$ cat src/rtl/mips32_arb_pkg.sv
// Shared types and constants for the mips32 unified memory arbiter.
package mips32_arb_pkg;

  localparam int unsigned AW_DEF = 10;
  localparam int unsigned DW_DEF = 32;

  typedef enum logic [1:0] {
    BOOT = 2'd0,
    RUN  = 2'd1,
    HALT = 2'd2
  } state_e;

  typedef enum logic [1:0] {
    REQ_NONE = 2'd0,
    REQ_LD   = 2'd1,
    REQ_DM   = 2'd2,
    REQ_IF   = 2'd3
  } req_id_e;

  // Bit positions inside the one-hot grant vector
  localparam int unsigned GNT_W  = 3;
  localparam int unsigned GNT_LD = 0;
  localparam int unsigned GNT_DM = 1;
  localparam int unsigned GNT_IF = 2;

endpackage

$ cat src/rtl/mips32_arb_prio.sv
// Mode-aware priority picker: LD outside RUN, DM over IF in RUN unless IF has aged out.
module mips32_arb_prio
  import mips32_arb_pkg::*;
(
  input  state_e           state_i,
  input  logic             ld_req_i,
  input  logic             dm_req_i,
  input  logic             if_req_i,
  input  logic             age_i,
  output logic [GNT_W-1:0] gnt_o
);

  always_comb begin
    gnt_o = '0;
    case (state_i)
      BOOT, HALT: begin
        if (ld_req_i) gnt_o[GNT_LD] = 1'b1;
      end
      RUN: begin
        if (if_req_i && (age_i || !dm_req_i)) gnt_o[GNT_IF] = 1'b1;
        else if (dm_req_i)                     gnt_o[GNT_DM] = 1'b1;
      end
      default: gnt_o = '0;
    endcase
  end

endmodule

$ cat src/rtl/mips32_mem_arbiter.sv
// Single-port memory arbiter for IF/DM/LD with run-mode sequencing and fetch aging.
module mips32_mem_arbiter
  import mips32_arb_pkg::*;
#(
  parameter int unsigned AW       = AW_DEF,
  parameter int unsigned DW       = DW_DEF,
  parameter int unsigned MAX_WAIT = 3,
  parameter int unsigned CNT_W    = 16
) (
  input  logic             clk1,
  input  logic             rst,
  input  logic             start,
  input  logic             halt_in,
  input  logic             ld_req,
  input  logic             ld_we,
  input  logic [AW-1:0]    ld_addr,
  input  logic [DW-1:0]    ld_wdata,
  output logic             ld_gnt,
  output logic             ld_rvalid,
  output logic [DW-1:0]    ld_rdata,
  input  logic             if_req,
  input  logic [AW-1:0]    if_addr,
  output logic             if_gnt,
  output logic             if_rvalid,
  output logic [DW-1:0]    if_rdata,
  input  logic             dm_req,
  input  logic             dm_we,
  input  logic [AW-1:0]    dm_addr,
  input  logic [DW-1:0]    dm_wdata,
  output logic             dm_gnt,
  output logic             dm_rvalid,
  output logic [DW-1:0]    dm_rdata,
  output logic             mem_en,
  output logic             mem_we,
  output logic [AW-1:0]    mem_addr,
  output logic [DW-1:0]    mem_wdata,
  input  logic [DW-1:0]    mem_rdata,
  output logic             core_hold,
  output logic [1:0]       state,
  output logic [CNT_W-1:0] if_stall_cnt
);

  localparam int unsigned WAIT_W = $clog2(MAX_WAIT + 1);

  state_e            state_q;
  logic              core_hold_q;
  logic [WAIT_W-1:0] wait_cnt_q, wait_cnt_d;
  logic [CNT_W-1:0]  stall_cnt_q, stall_cnt_d;
  req_id_e           owner_q, owner_d;
  logic [GNT_W-1:0]  gnt_raw, gnt;
  logic              age;

  assign age = (wait_cnt_q == WAIT_W'(MAX_WAIT));

  mips32_arb_prio u_prio (
    .state_i  (state_q),
    .ld_req_i (ld_req),
    .dm_req_i (dm_req),
    .if_req_i (if_req),
    .age_i    (age),
    .gnt_o    (gnt_raw)
  );

  // No memory access may be launched while reset is being applied
  assign gnt    = rst ? '0 : gnt_raw;
  assign ld_gnt = gnt[GNT_LD];
  assign dm_gnt = gnt[GNT_DM];
  assign if_gnt = gnt[GNT_IF];
  assign mem_en = |gnt;

  always_comb begin
    mem_we    = 1'b0;
    mem_addr  = '0;
    mem_wdata = '0;
    if (gnt[GNT_LD]) begin
      mem_we    = ld_we;
      mem_addr  = ld_addr;
      mem_wdata = ld_wdata;
    end else if (gnt[GNT_DM]) begin
      mem_we    = dm_we;
      mem_addr  = dm_addr;
      mem_wdata = dm_wdata;
    end else if (gnt[GNT_IF]) begin
      mem_addr  = if_addr;
    end
  end

  // A read in flight when reset arrives is suppressed, not signalled
  assign ld_rvalid    = !rst && (owner_q == REQ_LD);
  assign dm_rvalid    = !rst && (owner_q == REQ_DM);
  assign if_rvalid    = !rst && (owner_q == REQ_IF);
  assign ld_rdata     = mem_rdata;
  assign dm_rdata     = mem_rdata;
  assign if_rdata     = mem_rdata;
  assign state        = state_q;
  assign core_hold    = core_hold_q;
  assign if_stall_cnt = stall_cnt_q;

  always_comb begin
    owner_d = REQ_NONE;
    if (gnt[GNT_LD] && !ld_we)      owner_d = REQ_LD;
    else if (gnt[GNT_DM] && !dm_we) owner_d = REQ_DM;
    else if (gnt[GNT_IF])           owner_d = REQ_IF;

    wait_cnt_d = wait_cnt_q;
    if (state_q != RUN || halt_in || gnt[GNT_IF]) wait_cnt_d = '0;
    else if (if_req && !age)                      wait_cnt_d = wait_cnt_q + WAIT_W'(1);

    stall_cnt_d = stall_cnt_q;
    if (state_q == RUN && if_req && !gnt[GNT_IF] && stall_cnt_q != '1)
      stall_cnt_d = stall_cnt_q + CNT_W'(1);
  end

  always_ff @(posedge clk1) begin
    if (rst) begin
      state_q     <= BOOT;
      core_hold_q <= 1'b1;
      wait_cnt_q  <= '0;
      stall_cnt_q <= '0;
      owner_q     <= REQ_NONE;
    end else begin
      wait_cnt_q  <= wait_cnt_d;
      stall_cnt_q <= stall_cnt_d;
      owner_q     <= owner_d;
      case (state_q)
        BOOT, HALT: begin
          if (start) begin
            state_q     <= RUN;
            core_hold_q <= 1'b0;
          end
        end
        RUN: begin
          if (halt_in) begin
            state_q     <= HALT;
            core_hold_q <= 1'b1;
          end
        end
        default: begin
          state_q     <= BOOT;
          core_hold_q <= 1'b1;
        end
      endcase
    end
  end

endmodule

$ cat config.mk
export PLATFORM = asap7
export DESIGN_NAME = mips32_mem_arbiter
export DESIGN_NICKNAME = d
export VERILOG_FILES = /design/src/rtl/mips32_arb_pkg.sv /design/src/rtl/mips32_arb_prio.sv /design/src/rtl/mips32_mem_arbiter.sv
export SDC_FILE = /design/constraint.sdc
export NUM_CORES = 1
export LEC_CHECK = 0
export BUFFER_PORTS_ARGS = -buffer_cell BUFx2_ASAP7_75t_R
export CORE_MARGIN = 1.5
export CORE_UTILIZATION = 37
export CORNER = WC
export DETAILED_ROUTE_END_ITERATION = 10
export PLACE_DENSITY = 0.81
export RECOVER_POWER = 100
export SLEW_MARGIN = 20
export SYNTH_ARGS = -nofsm -noshare
export SYNTH_HDL_FRONTEND = slang
export SYNTH_HIERARCHICAL = 1
export SYNTH_MINIMUM_KEEP_SIZE = 0
export SYNTH_SLANG_ARGS = --single-unit
$ cat constraint.sdc
# times in ps, capacitances in fF
create_clock -name clk1 -period 580 [get_ports clk1]
set_input_delay 116 -clock clk1 [delete_from_list [all_inputs] [get_ports clk1]]
set_output_delay 116 -clock clk1 [all_outputs]
set_load 2 [all_outputs]
$ cat asap7_excerpts/config.mk
# From asap7/config.mk (excerpt)
# The design's config.mk overrides what is set with ?=.
export DONT_USE_CELLS          = *x1p*_ASAP7* *xp*_ASAP7*
export DONT_USE_CELLS          += SDF* ICG*
export MIN_ROUTING_LAYER       ?= M2
export MIN_CLK_ROUTING_LAYER   ?= M4
export MAX_ROUTING_LAYER       ?= M7
$ cat asap7_excerpts/tech.lef
# From asap7/lef/asap7_tech_1x_201209.lef (excerpt)
LAYER M2
  TYPE ROUTING ;
  DIRECTION HORIZONTAL ;
  WIDTH 0.018 ;
  PITCH 0.045 0.036 ;
END M2
LAYER M3
  TYPE ROUTING ;
  DIRECTION VERTICAL ;
  PITCH 0.036 ;
  WIDTH 0.018 ;
END M3
LAYER M4
  TYPE ROUTING ;
  DIRECTION HORIZONTAL ;
  PITCH 0.048 ;
  WIDTH 0.024 ;
END M4
LAYER M5
  TYPE ROUTING ;
  DIRECTION VERTICAL ;
  PITCH 0.048 ;
  WIDTH 0.024 ;
END M5
LAYER M6
  TYPE ROUTING ;
  DIRECTION HORIZONTAL ;
  PITCH 0.064 ;
  WIDTH 0.032 ;
END M6
LAYER M7
  TYPE ROUTING ;
  DIRECTION VERTICAL ;
  PITCH 0.064 ;
  WIDTH 0.032 ;
  TYPE ROUTING ;
  DIRECTION VERTICAL ;
END M7
# From asap7/lef/asap7sc7p5t_28_R_1x_220121a.lef (excerpt)
SITE asap7sc7p5t
  CLASS CORE ;
  SIZE 0.054 BY 0.270 ;
END asap7sc7p5t
$ cat asap7_excerpts/setRC.tcl
# From asap7/setRC.tcl (excerpt)
# kohm/um and fF/um, for estimates until the routed wires are extracted.
set_layer_rc -layer M2 -resistance 4.62311E-02 -capacitance 1.84542E-01
set_layer_rc -layer M3 -resistance 3.63251E-02 -capacitance 1.53955E-01
set_layer_rc -layer M4 -resistance 2.03083E-02 -capacitance 1.89434E-01
set_layer_rc -layer M5 -resistance 1.93005E-02 -capacitance 1.71593E-01
set_layer_rc -layer M6 -resistance 1.18619E-02 -capacitance 1.76146E-01
set_layer_rc -layer M7 -resistance 1.25311E-02 -capacitance 1.47030E-01
set_wire_rc -signal -resistance 3.23151E-02 -capacitance 1.73323E-01
set_wire_rc -clock -resistance 5.13971E-02 -capacitance 1.44549E-01
$ cat asap7_excerpts/cells.lib
/* An excerpt, not the whole library; the values are those that the flow read. Cells: for some kinds
   of gate, the type with the most total area after synthesis of the first run. It also covers part
   of the worst setup path after synthesis of the first run. Some of that path's arcs have their
   delay table, with only the index points near the path's slews and loads. Of an arc's conditions,
   only those that set its delay on the path are kept. The other tables are samples, cut to their
   first index points. All files have the units and conditions of the first. Everything else is left
   out. */
/* asap7/lib/NLDM/asap7sc7p5t_AO_RVT_SS_nldm_211120.lib.gz */
library (asap7sc7p5t_AO_RVT_SS_nldm_211120) {
  delay_model : table_lookup;
  capacitive_load_unit (1,ff);
  leakage_power_unit : "1pW";
  time_unit : "1ps";
  voltage_unit : "1V";
  input_threshold_pct_fall : 50;
  input_threshold_pct_rise : 50;
  nom_temperature : 100;
  nom_voltage : 0.63;
  output_threshold_pct_fall : 50;
  output_threshold_pct_rise : 50;
  slew_lower_threshold_pct_fall : 10;
  slew_lower_threshold_pct_rise : 10;
  slew_upper_threshold_pct_fall : 90;
  slew_upper_threshold_pct_rise : 90;
  operating_conditions (PVT_0P63V_100C) {
    process : 1;
    temperature : 100;
    voltage : 0.63;
  }
  lu_table_template (delay_template_7x7_x1) {
    variable_1 : input_net_transition;
    variable_2 : total_output_net_capacitance;
  }
  cell (AO32x1_ASAP7_75t_R) {
    area : 0.11664;
    leakage_power () {
      value : 1602.66;
    }
    pin (Y) {
      direction : output;
      function : "(A1 * A2 * A3) + (B1 * B2)";
      timing () {
        related_pin : "B1";
        timing_sense : positive_unate;
        timing_type : combinational;
        when : "(A1 * A2 * !A3 * B2)";
        cell_rise (delay_template_7x7_x1) {
          index_1 ("10, 20, 40, 80");
          index_2 ("0.72, 1.44");
          values ( \
            "34.4663, 40.7022", \
            "37.7144, 43.8297", \
            "44.1145, 50.2219", \
            "54.5357, 60.8926" \
          );
        }
      }
    }
    pin (A1) {
      direction : input;
      capacitance : 0.466978;
      rise_capacitance : 0.464106;
      fall_capacitance : 0.466978;
    }
    pin (A2) {
      direction : input;
      capacitance : 0.382854;
      rise_capacitance : 0.382854;
      fall_capacitance : 0.380172;
    }
    pin (A3) {
      direction : input;
      capacitance : 0.431154;
      rise_capacitance : 0.431154;
      fall_capacitance : 0.427334;
    }
    pin (B1) {
      direction : input;
      capacitance : 0.415392;
      rise_capacitance : 0.415392;
      fall_capacitance : 0.415157;
    }
    pin (B2) {
      direction : input;
      capacitance : 0.373094;
      rise_capacitance : 0.373094;
      fall_capacitance : 0.368904;
    }
  }
}
/* asap7/lib/NLDM/asap7sc7p5t_INVBUF_RVT_SS_nldm_220122.lib.gz */
library (asap7sc7p5t_INVBUF_RVT_SS_nldm_211120) {
  lu_table_template (delay_template_7x7_x1) {
    variable_1 : input_net_transition;
    variable_2 : total_output_net_capacitance;
  }
  power_lut_template (power_template_7x7_x1) {
    variable_1 : input_transition_time;
    variable_2 : total_output_net_capacitance;
  }
  cell (BUFx2_ASAP7_75t_R) {
    area : 0.0729;
    leakage_power () {
      value : 1885.9;
    }
    pin (Y) {
      direction : output;
      function : "A";
      timing () {
        related_pin : "A";
        timing_sense : positive_unate;
        timing_type : combinational;
        cell_rise (delay_template_7x7_x1) {
          index_1 ("5, 10, 20, 40");
          index_2 ("1.44, 2.88, 5.76");
          values ( \
            "24.4071, 29.7048, 39.3654", \
            "26.3042, 31.6256, 41.1868", \
            "29.897, 35.1704, 44.8399", \
            "36.702, 41.9959, 51.6744" \
          );
        }
      }
      internal_power () {
        related_pin : "A";
        rise_power (power_template_7x7_x1) {
          index_1 ("5, 10");
          index_2 ("1.44, 2.88, 5.76");
          values ( \
            "0.136934, 0.143171, 0.148052", \
            "0.135041, 0.141069, 0.146002" \
          );
        }
      }
    }
    pin (A) {
      direction : input;
      capacitance : 0.5065;
      rise_capacitance : 0.5065;
      fall_capacitance : 0.506375;
    }
  }
  cell (INVx1_ASAP7_75t_R) {
    area : 0.04374;
    leakage_power () {
      value : 707.158;
    }
    pin (Y) {
      direction : output;
      function : "!A";
    }
    pin (A) {
      direction : input;
      capacitance : 0.578766;
      rise_capacitance : 0.578766;
      fall_capacitance : 0.578112;
    }
  }
  cell (INVx2_ASAP7_75t_R) {
    area : 0.05832;
    pin (Y) {
      direction : output;
      function : "!A";
      timing () {
        related_pin : "A";
        timing_sense : negative_unate;
        timing_type : combinational;
        cell_rise (delay_template_7x7_x1) {
          index_1 ("20, 40, 80, 160");
          index_2 ("1.44, 2.88");
          values ( \
            "14.43, 19.3887", \
            "19.1038, 26.0429", \
            "25.2373, 34.8508", \
            "33.0349, 46.119" \
          );
        }
      }
    }
    pin (A) {
      direction : input;
      capacitance : 1.10936;
      rise_capacitance : 1.10936;
      fall_capacitance : 1.10765;
    }
  }
}
/* asap7/lib/NLDM/asap7sc7p5t_SEQ_RVT_SS_nldm_220123.lib */
library (asap7sc7p5t_SEQ_RVT_SS_nldm_220123) {
  lu_table_template (delay_template_7x7) {
    variable_1 : input_net_transition;
    variable_2 : total_output_net_capacitance;
  }
  cell (DFFHQNx1_ASAP7_75t_R) {
    area : 0.2916;
    leakage_power () {
      value : 3148.24;
    }
    pin (QN) {
      direction : output;
      function : "IQN";
      timing () {
        related_pin : "CLK";
        timing_sense : non_unate;
        timing_type : rising_edge;
        cell_rise (delay_template_7x7) {
          index_1 ("5, 10");
          index_2 ("1.44, 2.88");
          values ( \
            "76.5347, 89.0468", \
            "78.3365, 90.8545" \
          );
        }
      }
    }
    pin (CLK) {
      direction : input;
      capacitance : 0.446638;
      rise_capacitance : 0.446567;
      fall_capacitance : 0.446638;
    }
    pin (D) {
      direction : input;
      capacitance : 0.524726;
      rise_capacitance : 0.524726;
      fall_capacitance : 0.518657;
    }
    ff (IQN,IQNN) {
      clocked_on : "CLK";
      next_state : "!D";
    }
  }
}
# Cells and area after synthesis of the first run, for the excerpt's cell types
# cell_type n area_um2
set synth_cell_usage {}
lappend synth_cell_usage {BUFx2 144 10.498}
lappend synth_cell_usage {DFFHQNx1 23 6.707}
lappend synth_cell_usage {AO32x1 34 3.966}
lappend synth_cell_usage {INVx1 32 1.400}
lappend synth_cell_usage {INVx2 3 0.175}
lappend synth_cell_usage {{types not in the excerpt (24)} 110 12.189}
lappend synth_cell_usage {total 346 34.934}

# Worst setup path after synthesis of the first run, arc by arc
# Ideal clock, no wire load.
dict set report synth_launch {
  kind {reg2out}
  launch_clock_arrival_ps 0.0
}
# cell_type pins edges in_slew_ps fanout load_fF cell_delay_ps
set synth_path_arcs {}
lappend synth_path_arcs {DFFHQNx1 {CLK to QN} {rise to rise} 0.0 5 2.42 83.3}
lappend synth_path_arcs {INVx1 {A to Y} {rise to fall} 52.6 4 4.05 41.9}
lappend synth_path_arcs {INVx2 {A to Y} {fall to rise} 49.9 2 1.02 18.4}
lappend synth_path_arcs {AND4x2 {C to Y} {rise to rise} 21.6 2 1.07 53.3}
lappend synth_path_arcs {AND2x2 {B to Y} {rise to rise} 23.9 4 1.80 35.5}
lappend synth_path_arcs {AND2x2 {B to Y} {rise to rise} 21.6 6 2.77 38.6}
lappend synth_path_arcs {BUFx2 {A to Y} {rise to rise} 27.9 10 4.15 42.1}
lappend synth_path_arcs {AO32x1 {B1 to Y} {rise to rise} 35.4 1 0.51 40.8}
lappend synth_path_arcs {BUFx2 {A to Y} {rise to rise} 19.0 1 2.00 31.6}
dict set report synth_capture {
  arrival_ps 385.4
  required_time_ps 464.0
  slack_ps 78.6
}

==> results by group, run 1 <==
Critical path
  – Worst path bufs/invs: 3
  – Register-to-Register Path Depth: 9
  – Crit path kind: reg -> out
  – Crit. End Element: primary output
  – Last element of the critical path: mem_addr[9]
  – CP startpoint kind: flop
  – Worst reg2reg setup slack: 115 ps
  – Worst Setup SP: state[1]
  – RR Endpoint: if_stall_cnt[4]
  – Critical path depth: 8
  – Crit-path most repeated cell: OA21x2
  – Crit path max fanout: 6
  – Critical path required time: 464 ps
  – CP arrival: 447 ps
  – Worst path slowest cell: DFFHQNx1
  – RR Startpoint: state[1]
  – CP delay by family, top: compound AO/OA/AOI/OAI gates
  – Crit-path cells: INVx2 > INVx1 > AND3x1 > OA21x2 > AND3x4 > AO221x1 > OA21x2 > BUFx2
  – CP max stage delay: 98 ps

Synth
  – Synth area leaders: BUFx2 (30%), DFFHQNx1 (19%), AO32x1 (11%), AO221x1 (4.2%), INVx1 (4.0%)
  – Dominant cell type by area after synthesis: BUFx2
  – Ys async rst share: 0
  – Syn nets: between 400 and 500
  – Cells after Synth: 346
  – Post-Syn Area per Cell: a little over 0.1 um2
  – Top FF cell, synth: DFFHQNx1
  – Yosys warns: 33
  – Post-synth cell types: 29
  – Share of the synthesized area in the top cell type: 0.3005
  – Seq/Total Area, Yosys: 0.1920
  – Synth Register Bits: 23
  – Syn Std Cell Area: about 35 um2
  – Synth cell count leaders: BUFx2 (144), AO32x1 (34), INVx1 (32)
  – Most frequent cell after synthesis: BUFx2

Layout
  – Antenna cells: 0
  – Area delta synth->final: 19.57%
  – Final Instance Area: 41.77 um2
  – Final net count: 534
  – Layout cell share with drive strength beyond 1: 0.6181
  – Non-Filler Instances: 468

Power and ir drop
  – Leakage: 0.5912 uW
  – Pwr per Cell Area: about 2200 mW/mm2
  – Power after layout: between 90 and 100 uW
  – VDD IR max: 0.0007900 V

CTS
  – Cts hold-fix bufs: 0
  – Clock Sink Count: 23
  – CTS tree: built
  – CTS H-tree lvls: 1
  – Worst skew pair latency: 74 ps
  – Max clock buf depth: 2
  – Clock transition at the registers of the reported paths: ~60 ps
  – TritonCTS buffer count: 3
  – CTS Root Cell: BUFx2

Placed design
  – Dpl cells: 447
  – Final HPWL DP: approximately 860 um
  – Port bufs: 171
  – RD Place Congestion: around 0.6
  – Placed cell area: 39.21 um2
  – Pre-CTS WS: around 14 ps

Status
  – Status: complete, no violations

STA
  – Final setup fails: 0
  – Worst-Margin Slew: ~170 ps
  – Slew headroom: 0.4839
  – Setup Skew: 8.313 ps
  – Final Hold Fails: 0
  – Fin. max-slew vios: 0
  – RSZ-0062 raised after global routing: true
  – PnR worst setup slack: 17.37 ps
  – Final Critical Period: approximately 560 ps
  – Fin crit share: 0.9700
  – Fmax: 1.777 GHz

Detailed routing
  – Vias per inst: 6.874
  – DR pass1 iterations: 4
  – M3 WL: roughly 450 um
  – DR WL M4: 204 um
  – Drt drc: 0
  – Wire length per cell: approximately 2.3 um
  – Starting DRC count in detailed routing: 69
  – Post-route ant nets: 0
  – M2 WL: between 300 and 400 um
  – DR vias: ~3.2k
  – Drt total wl: 1062 um

Floorplan
  – Initial core utilization: 0.3824
  – Die Height: 12.72 um
  – Die Width: approximately 13 um
  – Core ar.: 91.34 um2
  – Cell Rows: 35
  – I/O pins: 300
  – DIE AREA: 161.7 um2

Worst hold path
  – HP Start: start
  – Hold WC Path Type: in -> reg

GRT
  – Largest net degree at the start of global routing: 35
  – Global-route usage over all layers: 0.07007
  – Vias in the first global route: just under 3k
  – First-pass GRT wire length: 1511 um
  – GR Overflow Total: 0

Flow run
  – Max-Cap Viols: 0
where the power goes:
part	switching [uW]	total, uW	internal (uW)
clock network	11.3	21.2	9.85
logic	15.0	34.6	19.0
registers	0.474	38.0	37.5
total	26.8	93.8	66.3
stage by stage:
step	hold WS, ps	utilization	TNS (ps)
floorplan	80.70	-	0
global placement	84.95	0.4292	0
detailed placement	85.58	0.4292	0
CTS	72.40	0.4396	0
global route	73.05	0.4573	-1.129
finish	74.21	0.4573	0
layer usage:
layer / up-vias / part of all wire / GRT usage
M7: - / 0 / 0
M6: 0 / 0.0075 / 0.007222
M4: 176 / 0.19 / 0.06053
M5: 32 / 0.089 / 0.03399
M2: 1493 / 0.29 / 0.1244
M3: 341 / 0.42 / 0.1255
M1: 1175 / - / -
final cells by class:
class | count | area, um2
clock buffer | 4 | 0.4228
sequential | 23 | 6.707
inverter | 35 | 1.618
tap | 70 | 2.041
fill | 475 | 49.57
timing repair inverter | 1 | 0.05832
multi-input combinational | 144 | 16.65
timing repair buffer | 191 | 14.27
worst register-to-register path, stage delays in order (launching register included):
cell      delay, ps
DFFHQNx1         98
INVx2            20
INVx1            19
AND3x1           37
OA21x2           47
INVx1            22
OA211x2          72
NAND3x1          50
OR2x2            43
AND3x2           40
cells in the final DEF, fill, tap and decap left out, types with 5 or more instances in the layout:
cell / netlist / layout
AND3x1: 10 / 9
AND2x2: 13 / 11
DFFHQNx1: 23 / 23
AO21x1: 7 / 7
INVx1: 32 / 30
XNOR2x1: 5 / 5
AND3x2: 5 / 5
OR3x1: 6 / 6
AO221x1: 10 / 10
AO32x1: 34 / 34
OA21x2: 13 / 13
BUFx3: 2 / 9
BUFx2: 144 / 182
INVx2: 3 / 5
kinds of logic after synthesis:
| family | after synthesis | synth area share |
|---|---|---|
| XOR/XNOR | 7 | 0.03422 |
| AO/OA/AOI/OAI | 73 | 0.2475 |
| flip-flops | 23 | 0.1920 |
| buffers and inverters | 181 | 0.3506 |
| AND/OR/NAND/NOR | 62 | 0.1757 |
worst min-delay path by stage:
stage                       endpoint  slack, ps  cells after the start
detailed placement  if_stall_cnt[15]         86                      1
global route                state[1]         73                      3
finish                      state[1]         74                      3
global placement    if_stall_cnt[15]         85                      1
CTS                         state[1]         72                      3
floorplan           if_stall_cnt[15]         81                      1
state kept, by name (all words and copies together), names as in the netlist:
register	flops
owner_q	2
state	2
if_stall_cnt	16
core_hold	1
wait_cnt_q	2
repair_timing:
item                                    4_1_cts  5_1_grt
cloned                                        0        4
setup buffers                                 4        9
endpoints found under the setup margin       43       43
resized for setup                             6       22
pin swaps                                     0        4
Power figures use the tool's default switching activity.
==> inputs of run 2 (changes only) <==
==> constraint.sdc (replaced) <==
# times in ps, capacitances in fF
create_clock -name clk1 -period 580 [get_ports clk1]
set_input_delay 87 -clock clk1 [delete_from_list [all_inputs] [get_ports clk1]]
set_output_delay 87 -clock clk1 [all_outputs]
set_load 2 [all_outputs]
==> run 2 against run 1 <==
Against the previous run: clock-buffer cell count is the same; utilization shrank 1.8 points; final area shrank 3.9%; clock power is essentially flat; non-clock buffer count shrank 10; global-route usage grew 0.089 points; largest power group unchanged.
==> results by group, run 2 (synthesized netlist as in run 1, its figures left out) <==
CTS
  – CTS H-tree lvls: 1
  – CTS tree: built
  – TritonCTS buffer count: 3
  – Max clock buf depth: 2
  – Cts hold-fix bufs: 0
  – CTS Root Cell: BUFx2
  – Clock transition at the registers of the reported paths: between 60 and 70 ps
  – Clock Sink Count: 23
  – Worst skew pair latency: roughly 73 ps

Detailed routing
  – Drt total wl: 1021 um
  – Wire length per cell: 2.244 um
  – Post-route ant nets: 0
  – Vias per inst: 6.897
  – DR pass1 iterations: 4
  – DR vias: 3,138
  – Drt drc: 0
  – Starting DRC count in detailed routing: 98

STA
  – Fin crit share: 0.9567
  – WHS: 43.78 ps
  – Final Hold Fails: 0
  – Setup_tns: 0 ps
  – Worst-Margin Slew: 163.5 ps
  – Final Critical Period: 554.9 ps
  – Fmax: ~1.8 GHz
  – Setup Skew: 6.714 ps
  – Final setup fails: 0
  – PnR worst setup slack: 25.10 ps
  – Slew headroom: 0.4891
  – RSZ-0062 raised after global routing: false
  – Fin. max-slew vios: 0

Layout
  – Max FFs per register: 16
  – Area of the multi-input gates: 16.21 um2
  – Layout cell share with drive strength beyond 1: 0.5922
  – Most common cell after layout, fill and taps aside: BUFx2
  – Area delta synth->final: 14.94%
  – Sequential Area: between 6 and 7 um2
  – Final net count: between 500 and 600
  – Layout fillers: 467
  – Antenna cells: 0
  – Commonest cells after routing, fill and taps aside: BUFx2 (184), AO32x1 (34), INVx1 (32)

Floorplan
  – Die Width: approximately 13 um
  – I/O pins: 300
  – Die Height: 12.72 um
  – DIE AREA: 161.7 um2
  – Initial core utilization: 0.3824
  – Cell Rows: 35
  – Core ar.: slightly above 90 um2

Placed design
  – Final HPWL DP: approximately 870 um
  – Port bufs: 171
  – Pre-CTS WS: 38.85 ps
  – RD Place Congestion: between 0.5 and 0.6

Power and ir drop
  – Switching Share: 0.2871
  – Seq pwr share: 0.414
  – Clock power share: 0.234
  – Leakage: 0.5417 uW
  – Net switching power: 26.35 uW
  – Internal power: 64.90 uW
  – VDD IR max: 0.001155 V
  – Gate power share: 0.352
  – Pwr per Cell Area: around 2300 mW/mm2

GRT
  – First-pass GRT wire length: 1514 um
  – Vias in the first global route: 3,017
  – GR Overflow Total: 0
  – Global-route usage over all layers: 0.07095
  – Largest net degree at the start of global routing: 35

Flow run
  – Max-Cap Viols: 0

Status
  – Status: complete, no violations

Critical path
  – Critical path required time: ~490 ps
  – Crit. End Element: primary output
  – Crit path max fanout: 33
  – CP startpoint kind: flop
  – Crit path kind: reg -> out
  – Register-to-Register Path Depth: 9
  – CP arrival: 468 ps

Worst hold path
  – Hold WC Path Type: in -> reg
  – Hold Path Depth: 3
[run 2: worst max-delay path: stages, from the launching register on]
cell and delay [ps]:
DFFHQNx1 98, NOR2x1 28, NAND2x1 23, AND4x2 57, AND2x4 42, AND2x6 55, AO32x1 50, BUFx2 34
[run 2: area by class of cell]
cell class                      instances  area share
Tap cell                               70     0.05084
Clock buffer                            4     0.01053
Multi-Input combinational cell        142      0.4038
Sequential cell                        23      0.1670
Timing Repair Buffer                  181      0.3286
Inverter                               35     0.03922
[run 2: path summary, 6_finish.rpt]
kind	from	end	slack (ps)
worst max-delay path	wait_cnt_q[1]	mem_wdata[25]	25
worst min-delay path	start	state[1]	44
worst max register to register	state[1]	if_stall_cnt[7]	94
worst min register to register	if_stall_cnt[15]	if_stall_cnt[15]	86
[run 2: power groups by stage]
stage	Sequential (uW)	Combinational, uW	Clock [uW]
after floorplan	39.6	32.3	0
after global placement	39.7	31.4	0
after detailed placement	39.7	31.7	0
after CTS	38.0	32.3	21.8
after global routing	38.1	33.8	23.0
final	38.0	32.3	21.5
[run 2: per-stage QoR]
stage,utilization,cells,area (um2),total power [uW]
floorplan,-,346,34.93,71.97
global placement,0.4284,446,39.13,71.09
detailed placement,0.4284,446,39.13,71.46
CTS,0.4374,454,39.95,92.05
global route,0.4396,455,40.15,94.91
finish,0.4396,455,40.15,91.79
[run 2: what timing repair did]
action,in CTS,in global routing
setup endpoints to repair,43,41
pin swaps,0,2
gates resized for setup,3,3
endpoints found under the hold margin,0,0
setup buffers,4,1
[run 2: routing by layer]
layer  GRT usage  up-vias  routed length (um)
M7             0        -                   0
M5       0.03774       32                  98
M4       0.06417      166                 185
M3        0.1234      289                 425
M6      0.007222        0                   8
M2        0.1248     1506                 304
M1             -     1145                   -
==> inputs of run 3 (changes only) <==
CELL_PAD_IN_SITES_DETAIL_PLACEMENT = 0   (was not set)
CELL_PAD_IN_SITES_GLOBAL_PLACEMENT = 1   (was not set)
CORE_UTILIZATION = 24   (was 37)
PLACE_DENSITY = 0.82   (was 0.81)
==> run 3 against run 2 <==
Against the previous run: critical path depth did not move; sequential cell count did not move; setup slack got worse by 9.4 ps; utilization fell by 16 points; worst hold slack improved by 3.8 ps; sequential share of layout area fell by 0.20 points; total power rose by 3.5%; global-route usage fell by 1.8 points; first-iteration DRC count fell by 30%; largest cell class unchanged; highest routed layer unchanged.
==> results by group, run 3 (synthesized netlist as in run 1, its figures left out) <==
Detailed routing
  – Drt total wl: 1042 um
  – DR pass1 iterations: 4
  – Drt drc: 0
  – Vias per inst: between 6 and 7
  – DR vias: 3,136
  – Wire length per cell: 2.217 um
  – Post-route ant nets: 0
  – Starting DRC count in detailed routing: 69

Layout
  – Commonest cells after routing, fill and taps aside: BUFx2 (178), AO32x1 (34), INVx1 (31)
  – Most common cell after layout, fill and taps aside: BUFx2
  – Max FFs per register: 16
  – Area delta synth->final: 16.36%
  – Layout cell share with drive strength beyond 1: 0.5969
  – Fin util: 0.2841
  – Antenna cells: 0
  – Final net count: ~520
  – Layout fillers: 647

Critical path
  – CP delay by family, top: simple AND/OR/NAND/NOR gates
  – Crit path max fanout: 33
  – CP arrival: approximately 480 ps
  – Critical path depth: 7
  – Crit. End Element: primary output
  – Critical path required time: 493 ps
  – Crit-path cells: NOR2x1 > NAND2x1 > AND4x2 > AND2x4 > AND2x6 > AO32x1 > BUFx2
  – Worst path slowest cell: DFFHQNx1
  – CP startpoint kind: flop
  – Crit path kind: reg -> out
  – CP max stage delay: 97 ps
  – Worst path bufs/invs: 1
  – Register-to-Register Path Depth: 9
  – Worst reg2reg setup slack: 114 ps

Floorplan
  – Cell Rows: between 40 and 50
  – Die Width: 15.06 um
  – Initial core utilization: 0.2442
  – I/O pins: 300
  – Core ar.: 143.1 um2
  – Die Height: approximately 15 um
  – DIE AREA: about 230 um2

STA
  – Worst-Margin Slew: 240.9 ps
  – Fin crit share: 0.9730
  – Fmax: 1.772 GHz
  – Slew headroom: 0.2473
  – RSZ-0062 raised after global routing: true
  – Final Hold Fails: 0
  – WHS: 47.58 ps
  – Setup Skew: around 5.1 ps
  – Fin. max-slew vios: 0
  – Final Critical Period: 564.3 ps
  – Final setup fails: 0
  – PnR worst setup slack: 15.65 ps
  – Setup_tns: 0 ps

Power and ir drop
  – Pwr per Cell Area: 2337 mW/mm2
  – Leakage: approximately 0.54 uW
  – VDD IR max: approximately 0.0011 V

CTS
  – Max clock buf depth: 2
  – TritonCTS buffer count: 3
  – Worst skew pair latency: ~77 ps
  – CTS H-tree lvls: 1
  – Clock transition at the registers of the reported paths: 38 ps
  – CTS Root Cell: BUFx4
  – Clock Sink Count: 23
  – CTS tree: built

Flow run
  – Max-Cap Viols: 0

GRT
  – First-pass GRT wire length: 1562 um
  – Global-route usage over all layers: 0.05271
  – GR Overflow Total: 0
  – Largest net degree at the start of global routing: between 40 and 50
  – Vias in the first global route: 3,043

Placed design
  – Final HPWL DP: 891 um
  – RD Place Congestion: 0.6118
  – Pre-CTS WS: 35.67 ps
  – Port bufs: between 150 and 200

Worst hold path
  – Hold WC Path Type: in -> reg
  – Hold Path Depth: 3

Status
  – Status: complete, no violations
## run 3: cell type report
| class | instances | area (um2) | share of cell area |
|---|---|---|---|
| clock buffers | 4 | 0.5103 | 0.01255 |
| flip-flops and latches | 23 | 6.707 | 0.1650 |
| inverters | 35 | 1.604 | 0.03945 |
| well taps | 88 | 2.566 | 0.06313 |
| repair buffers | 178 | 12.98 | 0.3192 |
| multi-input cells | 142 | 16.29 | 0.4006 |
## run 3: worst reg2reg max path, stage delays in order (launching register included)
cell,delay (ps)
DFFHQNx1,87
INVx1,37
INVx2,19
AND3x1,26
OA21x2,34
INVx1,22
OA211x2,65
AND5x1,81
AO21x1,37
AND3x2,41
## run 3: metrics by stage
stage	instance area, um2	total power [uW]	std cells
after floorplan	34.93	71.97	346
after detailed placement	39.58	71.49	463
after global placement	39.58	71.24	463
final	40.65	94.99	470
after global routing	40.65	98.46	470
after CTS	40.50	95.51	470
## run 3: routing by layer
metal  GRT usage  vias up  routed length, um  share of wire
M7             0        -                  0              0
M6      0.002224        0                  3         0.0029
M5       0.01994       30                 68          0.065
M4       0.04626      164                199           0.19
M3       0.09416      292                419           0.40
M2       0.09901     1509                350           0.34
M1             -     1141                  -              -
## run 3: repair_timing
item / 4_1_cts / 5_1_grt
pin swaps: 0 / 7
endpoints found under the setup margin: 43 / 33
resized for setup: 6 / 2
hold buffers: 0 / 0
setup buffers: 3 / 0
## run 3: path summary, 6_finish.rpt
path                          from                to
setup / recovery     wait_cnt_q[1]     mem_wdata[30]
hold / removal               start          state[1]
setup reg to reg          state[1]  if_stall_cnt[10]
hold reg to reg   if_stall_cnt[15]  if_stall_cnt[15]
## run 3: power breakdown
part / leakage, uW / switching, uW / internal (uW)
Clock: 0.00919 / 11.5 / 13.0
Combinational: 0.474 / 14.5 / 17.5
Sequential: 0.0592 / 0.464 / 37.5
